==> config.mk <==
export PLATFORM = asap7
export DESIGN_NAME = ifetch_ctrl
export DESIGN_NICKNAME = d
export VERILOG_FILES = /design/src/rtl/ifetch_ctrl.sv
export SDC_FILE = /design/constraint.sdc
export NUM_CORES = 1
export LEC_CHECK = 0
export BUFFER_PORTS_ARGS = -buffer_cell BUFx4_ASAP7_75t_R
export CAP_MARGIN = 20
export CORE_AREA = 1 1 13.2 13.4
export CORNER = WC
export DETAILED_ROUTE_END_ITERATION = 10
export DIE_AREA = 0 0 14.2 14.4
export GPL_ROUTABILITY_DRIVEN = 1
export PLACE_DENSITY = 0.8
export REMOVE_ABC_BUFFERS = 1
export SLEW_MARGIN = 20
export SYNTH_ARGS = -nofsm -noshare
export SYNTH_HDL_FRONTEND = slang
export SYNTH_SLANG_ARGS = --single-unit
==> constraint.sdc <==
# times in ps, capacitances in fF
create_clock -name clk_pi -period 550 [get_ports clk_pi]
set_input_delay 82.5 -clock clk_pi [delete_from_list [all_inputs] [get_ports clk_pi]]
set_output_delay 82.5 -clock clk_pi [all_outputs]
set_load 5 [all_outputs]
==> src/rtl/ifetch_ctrl.sv <==
// Fetch sequencer: owns the fetch PC, buffers fetched words in a small prefetch queue,
// handles decode stalls, redirect flushes and HALT. Optional trace: define IFETCH_TRACE_EN.
module ifetch_ctrl #(
  parameter logic [15:0] RESET_PC  = 16'h0000,
  parameter logic [15:0] HALT_WORD = 16'hFFFF,
  parameter int          QDEPTH    = 2
) (
  input  logic        clk_pi,
  input  logic        reset_n_pi,
  output logic [15:0] imem_pc_po,
  input  logic [15:0] imem_instr_pi,
  input  logic        stall_pi,
  input  logic        redirect_pi,
  input  logic [15:0] redirect_pc_pi,
  output logic [15:0] instr_po,
  output logic [15:0] instr_pc_po,
  output logic        instr_valid_po,
  output logic        halted_po
);

  localparam int PW = $clog2(QDEPTH);
  localparam int CW = PW + 1;
  localparam logic [CW-1:0] FULL_CNT = CW'(QDEPTH);

  typedef enum logic [1:0] {ST_RUN, ST_HALT_PEND, ST_HALTED} state_t;

  state_t        r_state, w_state_next;
  logic [15:0]   r_q_pc    [QDEPTH];
  logic [15:0]   r_q_instr [QDEPTH];
  logic [PW-1:0] r_head, r_tail, w_head_next, w_tail_next;
  logic [CW-1:0] r_count, w_count_next, w_count_after_pop;
  logic [15:0]   r_fetch_pc, w_fetch_pc_next, w_redirect_target;
  logic [15:0]   r_instr, r_instr_pc, w_instr_next, w_instr_pc_next;
  logic          r_valid, w_valid_next;
  logic          w_pop, w_push, w_push_halt, w_redirect;

  assign w_redirect_target = redirect_pc_pi & 16'hFFFE;
  assign w_redirect        = redirect_pi && (r_state != ST_HALTED);
  assign w_pop             = r_valid && !stall_pi && !w_redirect;
  assign w_count_after_pop = r_count - CW'(w_pop);
  // A same-cycle pop frees a slot, so a full queue still accepts a push while draining.
  assign w_push            = (r_state == ST_RUN) && !w_redirect && (w_count_after_pop != FULL_CNT);
  assign w_push_halt       = w_push && (imem_instr_pi == HALT_WORD);

  always_comb begin
    w_state_next    = r_state;
    w_fetch_pc_next = r_fetch_pc;
    w_head_next     = r_head;
    w_tail_next     = r_tail;
    w_count_next    = w_count_after_pop + CW'(w_push);
    w_instr_next    = r_instr;
    w_instr_pc_next = r_instr_pc;
    if (w_redirect) begin
      w_state_next    = ST_RUN;
      w_fetch_pc_next = w_redirect_target;
      w_head_next     = '0;
      w_tail_next     = '0;
      w_count_next    = '0;
    end else begin
      if (w_pop) w_head_next = r_head + 1'b1;
      if (w_push) begin
        w_tail_next = r_tail + 1'b1;
        if (w_push_halt) w_state_next = ST_HALT_PEND;
        else             w_fetch_pc_next = r_fetch_pc + 16'd2;
      end
      // While HALT is pending nothing is pushed, so the last remaining entry is the HALT word.
      if ((r_state == ST_HALT_PEND) && w_pop && (r_count == CW'(1))) w_state_next = ST_HALTED;
      if (w_count_after_pop != '0) begin
        w_instr_next    = r_q_instr[w_head_next];
        w_instr_pc_next = r_q_pc[w_head_next];
      end else if (w_push) begin
        w_instr_next    = imem_instr_pi;
        w_instr_pc_next = r_fetch_pc;
      end
    end
    w_valid_next = (w_count_next != '0) && (w_state_next != ST_HALTED);
  end

  always_ff @(posedge clk_pi) begin
    if (!reset_n_pi) begin
      r_state    <= ST_RUN;
      r_fetch_pc <= RESET_PC & 16'hFFFE;
      r_head     <= '0;
      r_tail     <= '0;
      r_count    <= '0;
      r_instr    <= '0;
      r_instr_pc <= '0;
      r_valid    <= 1'b0;
    end else begin
      r_state    <= w_state_next;
      r_fetch_pc <= w_fetch_pc_next;
      r_head     <= w_head_next;
      r_tail     <= w_tail_next;
      r_count    <= w_count_next;
      r_instr    <= w_instr_next;
      r_instr_pc <= w_instr_pc_next;
      r_valid    <= w_valid_next;
    end
  end

  always_ff @(posedge clk_pi) begin
    if (reset_n_pi && w_push) begin
      r_q_pc[r_tail]    <= r_fetch_pc;
      r_q_instr[r_tail] <= imem_instr_pi;
    end
  end

`ifdef IFETCH_TRACE_EN
  always_ff @(posedge clk_pi) begin
    if (reset_n_pi && w_push)
      $display("IFETCH: Time:%3d PC: %2d Instruction: %x", $time, r_fetch_pc, imem_instr_pi);
    if (reset_n_pi && w_redirect)
      $display("IFETCH: Time:%3d flush, redirect to PC: %2d", $time, w_redirect_target);
  end
`endif

  assign imem_pc_po     = r_fetch_pc;
  assign instr_po       = r_instr;
  assign instr_pc_po    = r_instr_pc;
  assign instr_valid_po = r_valid;
  assign halted_po      = (r_state == ST_HALTED);

endmodule

After elaboration in Yosys (flattened, before gate mapping). Memory sizes are Yosys's and may differ from the RTL's. Index checks and enable logic that the tools add are counted. W data, S select, Z words.

Memories: 2. Input bits: 36. Flip-flop bits (word level): 55. Memory bits (writable): 64.

Memory list: r_q_instr (depth 2, width 16, read ports 1, clocked after Yosys merged registers in 0, write ports 1, RTL line 29) `logic [15:0] r_q_instr [QDEPTH];`; r_q_pc (depth 2, width 16, read ports 1, clocked after Yosys merged registers in 0, write ports 1, RTL line 28) `logic [15:0] r_q_pc [QDEPTH];`.

Eq/ne operators: 8. Bitwise operators: 3. Mux-type cells: 16. Add/subtract/negate cells: 5. Reduce and logical (&&, ||, !) cells: 21.

Operators by type and width (count): $mux W16 (7); $add A16 B2 Y16 const B (1); $eq A16 B16 Y1 const B (1); $logic_and A1 B1 Y1 (10); $mux W2 (5); $reduce_bool A2 Y1 (4); $ne A2 B2 Y1 const B (3); $reduce_and A2 Y1 (3); $eq A2 B1 Y1 const B (2); $mux W1 (4); $not A1 Y1 (3); $add A1 B1 Y1 const B (2); $add A2 B1 Y2 (1); $eq A2 B2 Y1 const B (1); $logic_not A1 Y1 (2); $logic_not A2 Y1 (1); $ne A2 B1 Y1 const B (1); $reduce_or A2 Y1 (1); $sub A2 B1 Y2 (1).

Longest topological paths before layout. Gate-level depths: netlist of run 1.

Word-level depth: 14. Mapped depth: 9.

Least setup slack after synthesis of run 1. Ideal clock, no wire load.

Path type: reg-to-reg. Start point: reg r_fetch_pc[1], in the netlist imem_pc_po[1]. End point: reg r_fetch_pc[12], in the netlist imem_pc_po[12]. Setup time: 7.9 ps. Path buffers: 1. Required time: 542.1 ps. Path slack: 71.1 ps. Stages on the path, launching flop included: 8. Period minus slack after synthesis: 478.9 ps. Data arrival time: 471.0 ps. Cells stage by stage: DFFHQNx1 OR5x1 OR5x1 AND2x2 AO21x1 OR2x2 OA211x2 BUFx6f.

Longest elaborated chain between the ends: 4.

RTL lines: start, declared (RTL line 32) `logic [15:0] r_fetch_pc, w_fetch_pc_next, w_redirect_target;`; start signal, assigned (RTL line 82) `r_fetch_pc <= RESET_PC & 16'hFFFE;`; start signal, assigned (RTL line 91) `r_fetch_pc <= w_fetch_pc_next;`; $add A16 B2 Y16 (RTL line 64) `else w_fetch_pc_next = r_fetch_pc + 16'd2;`; $mux W16 (RTL line 63) `if (w_push_halt) w_state_next = ST_HALT_PEND;`; $mux W16 (RTL line 61) `if (w_push) begin`; $mux W16 (RTL line 53) `if (w_redirect) begin`.

Every way passes these cells. The select of a mux whose other input is x is not followed. A chain may end at the register's enable or synchronous reset.

Final worst setup path of run 1.
Start point: reg r_state[0]. End point: reg r_instr[0], in the netlist instr_po[0].

Longest elaborated chain between the ends: 9. Elaborated cells on any way between the ends: 17. Those cells by class: 1 x add/sub; 2 x eq/ne; 3 x mux; 1 x bitwise; 9 x reduce/logical; 1 x memory.

RTL lines: start, declared (RTL line 27) `state_t r_state, w_state_next;`; start signal, assigned (RTL line 90) `r_state <= w_state_next;`; $ne A2 B2 Y1 (RTL line 38) `assign w_redirect = redirect_pi && (r_state != ST_HALTED);`; $logic_and A1 B1 Y1 (RTL line 38); $logic_not A1 Y1 (RTL line 39, 42); $logic_and A1 B1 Y1 (RTL line 39) `assign w_pop = r_valid && !stall_pi && !w_redirect;`; $sub A2 B1 Y2 (RTL line 40) `assign w_count_after_pop = r_count - CW'(w_pop);`; $ne A2 B2 Y1 (RTL line 42) `assign w_push = (r_state == ST_RUN) && !w_redirect && (w_count_after_pop != FULL_CNT);`; $logic_and A1 B1 Y1 (RTL line 42); $reduce_bool A2 Y1 (no source line); $reduce_and A2 Y1 (no source line); end signal, assigned (RTL line 95) `r_instr <= w_instr_next;`; end, declared (RTL line 33) `logic [15:0] r_instr, r_instr_pc, w_instr_next, w_instr_pc_next;`.

Several ways; a longest one is shown, not always the timed one. The select of a mux whose other input is x is not followed.

==> reports/qor.txt, run 1 <==
Finish-stage setup viols -> 0
RD Place Congestion -> 0.553
Max-cap violations -> 0
Reg clk slew, reported paths -> 21 ps
Syn. warnings -> 1
Largest net degree at the start of global routing -> 33
WP data arrival -> 627 ps
Die H -> 14.4 um
Multi-input gate area -> 42.2 um^2
Clock Latency Late Sink -> 124 ps
DR WL/cell -> 2.26 um
Sequential fraction of the synthesis area -> 39.9%
DIE AREA -> 204 um^2
Post-CTS resize count -> 0
Unrepaired setup endpoints after global routing -> false
M2 WL -> 652 um
Slew Viols, Final -> 0
Sink Count -> 115
Crit Path Max Fanout -> 21
Worst-Margin Slew -> 244 ps
CP max stage delay -> 102 ps
P per Cell Area -> 6550 mW/mm^2
Remaining DRCs -> 0
Hold Crit Class -> input pin to register
Hold_buf cts -> 0
Die W -> 14.2 um
Crit path cell chain -> INVx1, OA21x2, OR3x1, AO221x1, NAND2x1, BUFx3, AOI221x1
Wire length on M3 -> 898 um
Antenna diode count -> 0
Max transition margin -> 23.9%
LEAKAGE -> 1170 nW
Syn-to-layout area delta -> 16.1%
Row count -> 45
TritonCTS clock tree -> built
Fillers -> 770
Crit path time final -> 521 ps
Via count -> 6334
Final WL -> 1.83 mm
Worst path required time -> 656 ps
I/O Pins -> 86
Mapped Avg Cell Area -> 0.131 um^2
GR Overflow Total -> 0
Startpoint types -> register
Yosys cell types -> 27
Initial Utilization -> 57.0%
Final #Nets -> 741
Most common cell after layout, fill and taps aside -> DFFHQNx1
Post-synthesis instance area -> 84.1 um^2
CTS root buffer -> BUFx4
Setup TNS -> 0 ps
Placed insts -> 776
Most frequent cells in the layout -> DFFHQNx1 (115), BUFx4 (83), INVx1 (71), AO21x1 (51)
Seq. cell area -> 33.5 um^2
M4 WL -> 224 um
Clock buffer depth -> 2
Pre-CTS WS -> 26.2 ps
Crit end category -> register
Gr usage total -> 11.1%
CP Class -> register to register
Final Non-Filler Cells -> 807
First-pass GRT wire length -> 2.90 mm
Via-to-Cell Ratio -> 7.85
PnR worst setup slack -> 28.6 ps
Tcrit/Tclk final -> 94.8%
Max Clock Skew -> 8.72 ps
Upper clock frequency limit -> 1.92 GHz
Cells after Synth -> 643
Peak supply drop -> 1.82 mV
#FFs+latches synth -> 115
Critical path's slowest cell -> DFFHQNx1
Final hold vios -> 0
Port Buffers -> 82
Hpwl dp -> 1.23 mm
Post-CTS Setup Inserts -> 0
Share of cells above drive strength 1 -> 33.5%
Power Total -> 0.640 mW
Worst R2R Setup Slack -> 29 ps
Post-DRT Antenna Nets -> 0
Num CTS Buffers -> 17
TritonRoute pass-1 iters -> 4
Post-layout util -> 66.2%
H-tree depth -> 4
Starting DRT DRC Count -> 122
Status -> complete, no violations
Core area -> 148 um^2
Vias in the first global route -> 5968
==> layout make-up <==
| cell class | count | area share [%] |
|---|---|---|
| multi-input combinational | 386 | 43.2 |
| sequential | 115 | 34.3 |
| timing repair buffer | 111 | 11.0 |
| clock buffer | 31 | 5.48 |
| inverter | 72 | 3.24 |
| tap | 90 | 2.69 |
| tie | 2 | 0.0896 |
==> critical path: cells and delay by family (launching register included) <==
| kind | cells | cell delay (ps) |
|---|---|---|
| compound gates | 3 | 181 |
| buf+inv | 2 | 117 |
| simple gates | 2 | 94 |
| flops | 1 | 102 |
==> logic make-up (layout without fill, tap and decap cells) <==
group / after synthesis / in the layout / synth area share (%)
DFF: 115 / 115 / 39.9
buffers and inverters: 141 / 214 / 9.90
xor gates and xnor gates: 2 / 2 / 0.381
and+or+nand+nor: 167 / 167 / 17.8
other: 1 / 2 / 0.0520
AOI/OAI and AO/OA: 217 / 217 / 32.0
==> per-stage QoR <==
stage	cell area, um^2	hold WS (ps)
5_1_grt	97.7	2.08
6_report	97.7	8.97
3_5_place_dp	92.3	88.7
3_3_place_gp	92.3	89.5
2_1_floorplan	79.0	85.4
4_1_cts	97.7	7.33
==> power by group <==
part / internal, mW / switching (mW) / total [mW] / leakage (nW)
combinational: 0.0716 / 0.0629 / 0.135 / 720
clock: 0.152 / 0.0756 / 0.228 / 107
sequential: 0.251 / 0.0251 / 0.277 / 341
==> flip-flops by register name, indices dropped and copies added, names as in the netlist <==
| signal | cells |
|---|---|
| imem_pc_po | 15 |
| instr_pc_po | 15 |
| instr_po | 16 |
| instr_valid_po | 1 |
| r_count | 2 |
| r_head | 1 |
| r_q_instr | 32 |
| r_q_pc | 30 |
| r_state | 2 |
| r_tail | 1 |
==> cells in the mapped netlist, drive strengths merged <==
master,instances,share of area (%)
NOR2,40,4.2
OR5,4,0.55
OR2,5,0.52
OA21,41,5.0
XNOR2,2,0.38
AND4,5,0.61
BUF,69,6.2
OAI22,1,0.17
TIELO,1,0.052
INV,72,3.7
NAND2,41,4.3
AND3,39,4.1
AO32,15,2.1
OR4,5,0.61
AO221,32,5.5
AOI221,31,7.5
OR3,14,1.5
AO21,51,5.3
AND5,1,0.14
AND2,12,1.2
DFFHQN,115,40
OA211,37,5.1
AOI21,4,0.55
NOR3,1,0.19
OAI21,5,0.69
==> routing by layer <==
| layer | global-route usage [%] | up-vias | share of wire (%) |
|---|---|---|---|
| M1 | - | 2419 | - |
| M2 | 25.6 | 3402 | 36 |
| M3 | 22.0 | 456 | 49 |
| M4 | 3.40 | 57 | 12 |
| M5 | 3.32 | 0 | 2.8 |
| M6 | 0 | 0 | 0 |
| M7 | 0 | - | 0 |
==> final timing paths <==
path	startpoint	to	cells after the start
max reg2reg	r_state[0]	instr_po[0]	7
min	imem_instr_pi[12]	r_q_instr[0][12]	2
min reg2reg	instr_po[14]	instr_po[14]	1
max	r_state[0]	instr_po[0]	7
Note: power is estimated with default switching activity, not from simulation.
==> inputs of run 2 (changes only) <==
- PLACE_DENSITY: 0.8 -> 0.89
==> reports/qor.txt, run 2 (synthesis results as in run 1) <==
Status -> complete, no violations
Row count -> 45
CTS root buffer -> BUFx4
Clock buffer depth -> 2
H-tree depth -> 4
Die W -> 14.2 um
Core area -> 148 um^2
GR Overflow Total -> 0
Antenna diode count -> 0
I/O Pins -> 86
Biggest register -> r_q_instr
Critical path startpoint -> r_state[0]
Max-cap violations -> 0
Startpoint types -> register
First-pass GRT wire length -> 2.92 mm
Reg clk slew, reported paths -> 21 ps
M4 WL -> 269 um
M2 WL -> 613 um
Crit Reg-Reg Startpoint -> r_state[0]
Syn-to-layout area delta -> 16.6%
Worst-Margin Slew -> 150 ps
Max FFs per register -> 32
Unrepaired setup endpoints after global routing -> false
Min-Delay Path Depth -> 2
LEAKAGE -> 1180 nW
DR WL/cell -> 2.30 um
Finished Cell Area -> 98.1 um^2
Starting DRT DRC Count -> 185
Initial Utilization -> 57.0%
Via count -> 6446
Post-layout util -> 66.4%
Tcrit/Tclk final -> 95.6%
Slew Viols, Final -> 0
Sink Count -> 115
TritonRoute pass-1 iters -> 4
Clock Latency Late Sink -> 123 ps
Peak supply drop -> 2.22 mV
Wire length on M3 -> 923 um
Hpwl dp -> 1.24 mm
Die H -> 14.4 um
Crit path time final -> 526 ps
Via-to-Cell Ratio -> 8.00
Worst-case reg-to-reg path depth -> 7
CP Class -> register to register
Max Clock Skew -> 7.39 ps
Post-CTS Setup Inserts -> 0
Post-DRT Antenna Nets -> 0
Most frequent cells in the layout -> DFFHQNx1 (115), BUFx4 (83), INVx1 (71), AO21x1 (50)
TritonCTS clock tree -> built
Post-Place Cell Area -> 92.2 um^2
Hold Crit Class -> input pin to register
Port Buffers -> 82
HP Start -> imem_instr_pi[10]
DIE AREA -> 204 um^2
Remaining DRCs -> 0
Final WL -> 1.85 mm
Crit end category -> register
Gr usage total -> 11.2%
Share of cells above drive strength 1 -> 33.5%
Final hold vios -> 0
Worst path required time -> 649 ps
WP data arrival -> 625 ps
P per Cell Area -> 6700 mW/mm^2
Upper clock frequency limit -> 1.90 GHz
Hold_buf cts -> 0
Most common cell after layout, fill and taps aside -> DFFHQNx1
Crit Path Max Fanout -> 20
Vias in the first global route -> 5941
Finish-stage setup viols -> 0
Max transition margin -> 53.1%
Num CTS Buffers -> 17
RD Place Congestion -> 0.551
Final #Nets -> 739
Largest net degree at the start of global routing -> 33
## run 2: worst max-delay path: stages (launching register included)
cell and delay (ps):
DFFHQNx1 106, INVx1 43, OA21x2 72, BUFx3 75, AOI21x1 36, AOI21x1 80, AO21x1 46, OA211x2 39
## run 2: worst paths after layout
path | to | slack, ps
hold reg to reg | instr_po[8] | 91
setup / recovery | imem_pc_po[1] | 24
setup reg to reg | imem_pc_po[1] | 24
hold / removal | r_q_instr[1][10] | 9
## run 2: per-stage QoR
step / std cells / hold slack (ps) / setup slack [ps] / power (mW) / setup TNS, ps
floorplan: 575 / 85.4 / -148 / 0.383 / -7470
global placement: 774 / 89.6 / 25.4 / 0.413 / 0
detailed placement: 774 / 88.8 / 17.4 / 0.416 / 0
CTS: 806 / 7.43 / 16.9 / 0.658 / 0
global route: 806 / 2.17 / 4.42 / 0.672 / 0
finish: 806 / 8.99 / 24.1 / 0.657 / 0
## run 2: report_power, final
group / total (mW) / switching (mW) / internal (mW) / leakage (nW)
registers: 0.277 / 0.0254 / 0.251 / 341
clock network: 0.245 / 0.0801 / 0.164 / 118
logic: 0.136 / 0.0634 / 0.0714 / 721
total: 0.657 / 0.169 / 0.487 / 1180
## run 2: repair_timing
| item | 4_1_cts | 5_1_grt |
|---|---|---|
| endpoints found under the setup margin | 0 | 26 |
| endpoints found under the hold margin | 0 | 0 |
| gates resized for setup | 0 | 2 |
## run 2: layout make-up
cell class	count	area (um^2)
clock buffers	29	5.61
clock inverters	3	0.219
fillers	705	49.5
inverters	72	3.16
multi-input cells	386	42.2
flip-flops and latches	115	33.5
well taps	90	2.62
tie cells	2	0.0875
repair buffers	109	10.6
## run 2: metal layers
layer | global-route usage, % | part of all wire, % | up-vias
M7 | 0 | 0 | -
M6 | 0 | 0 | 0
M3 | 22.2 | 50 | 567
M5 | 2.80 | 2.3 | 0
M2 | 25.4 | 33 | 3405
M1 | - | - | 2416
M4 | 4.37 | 15 | 58
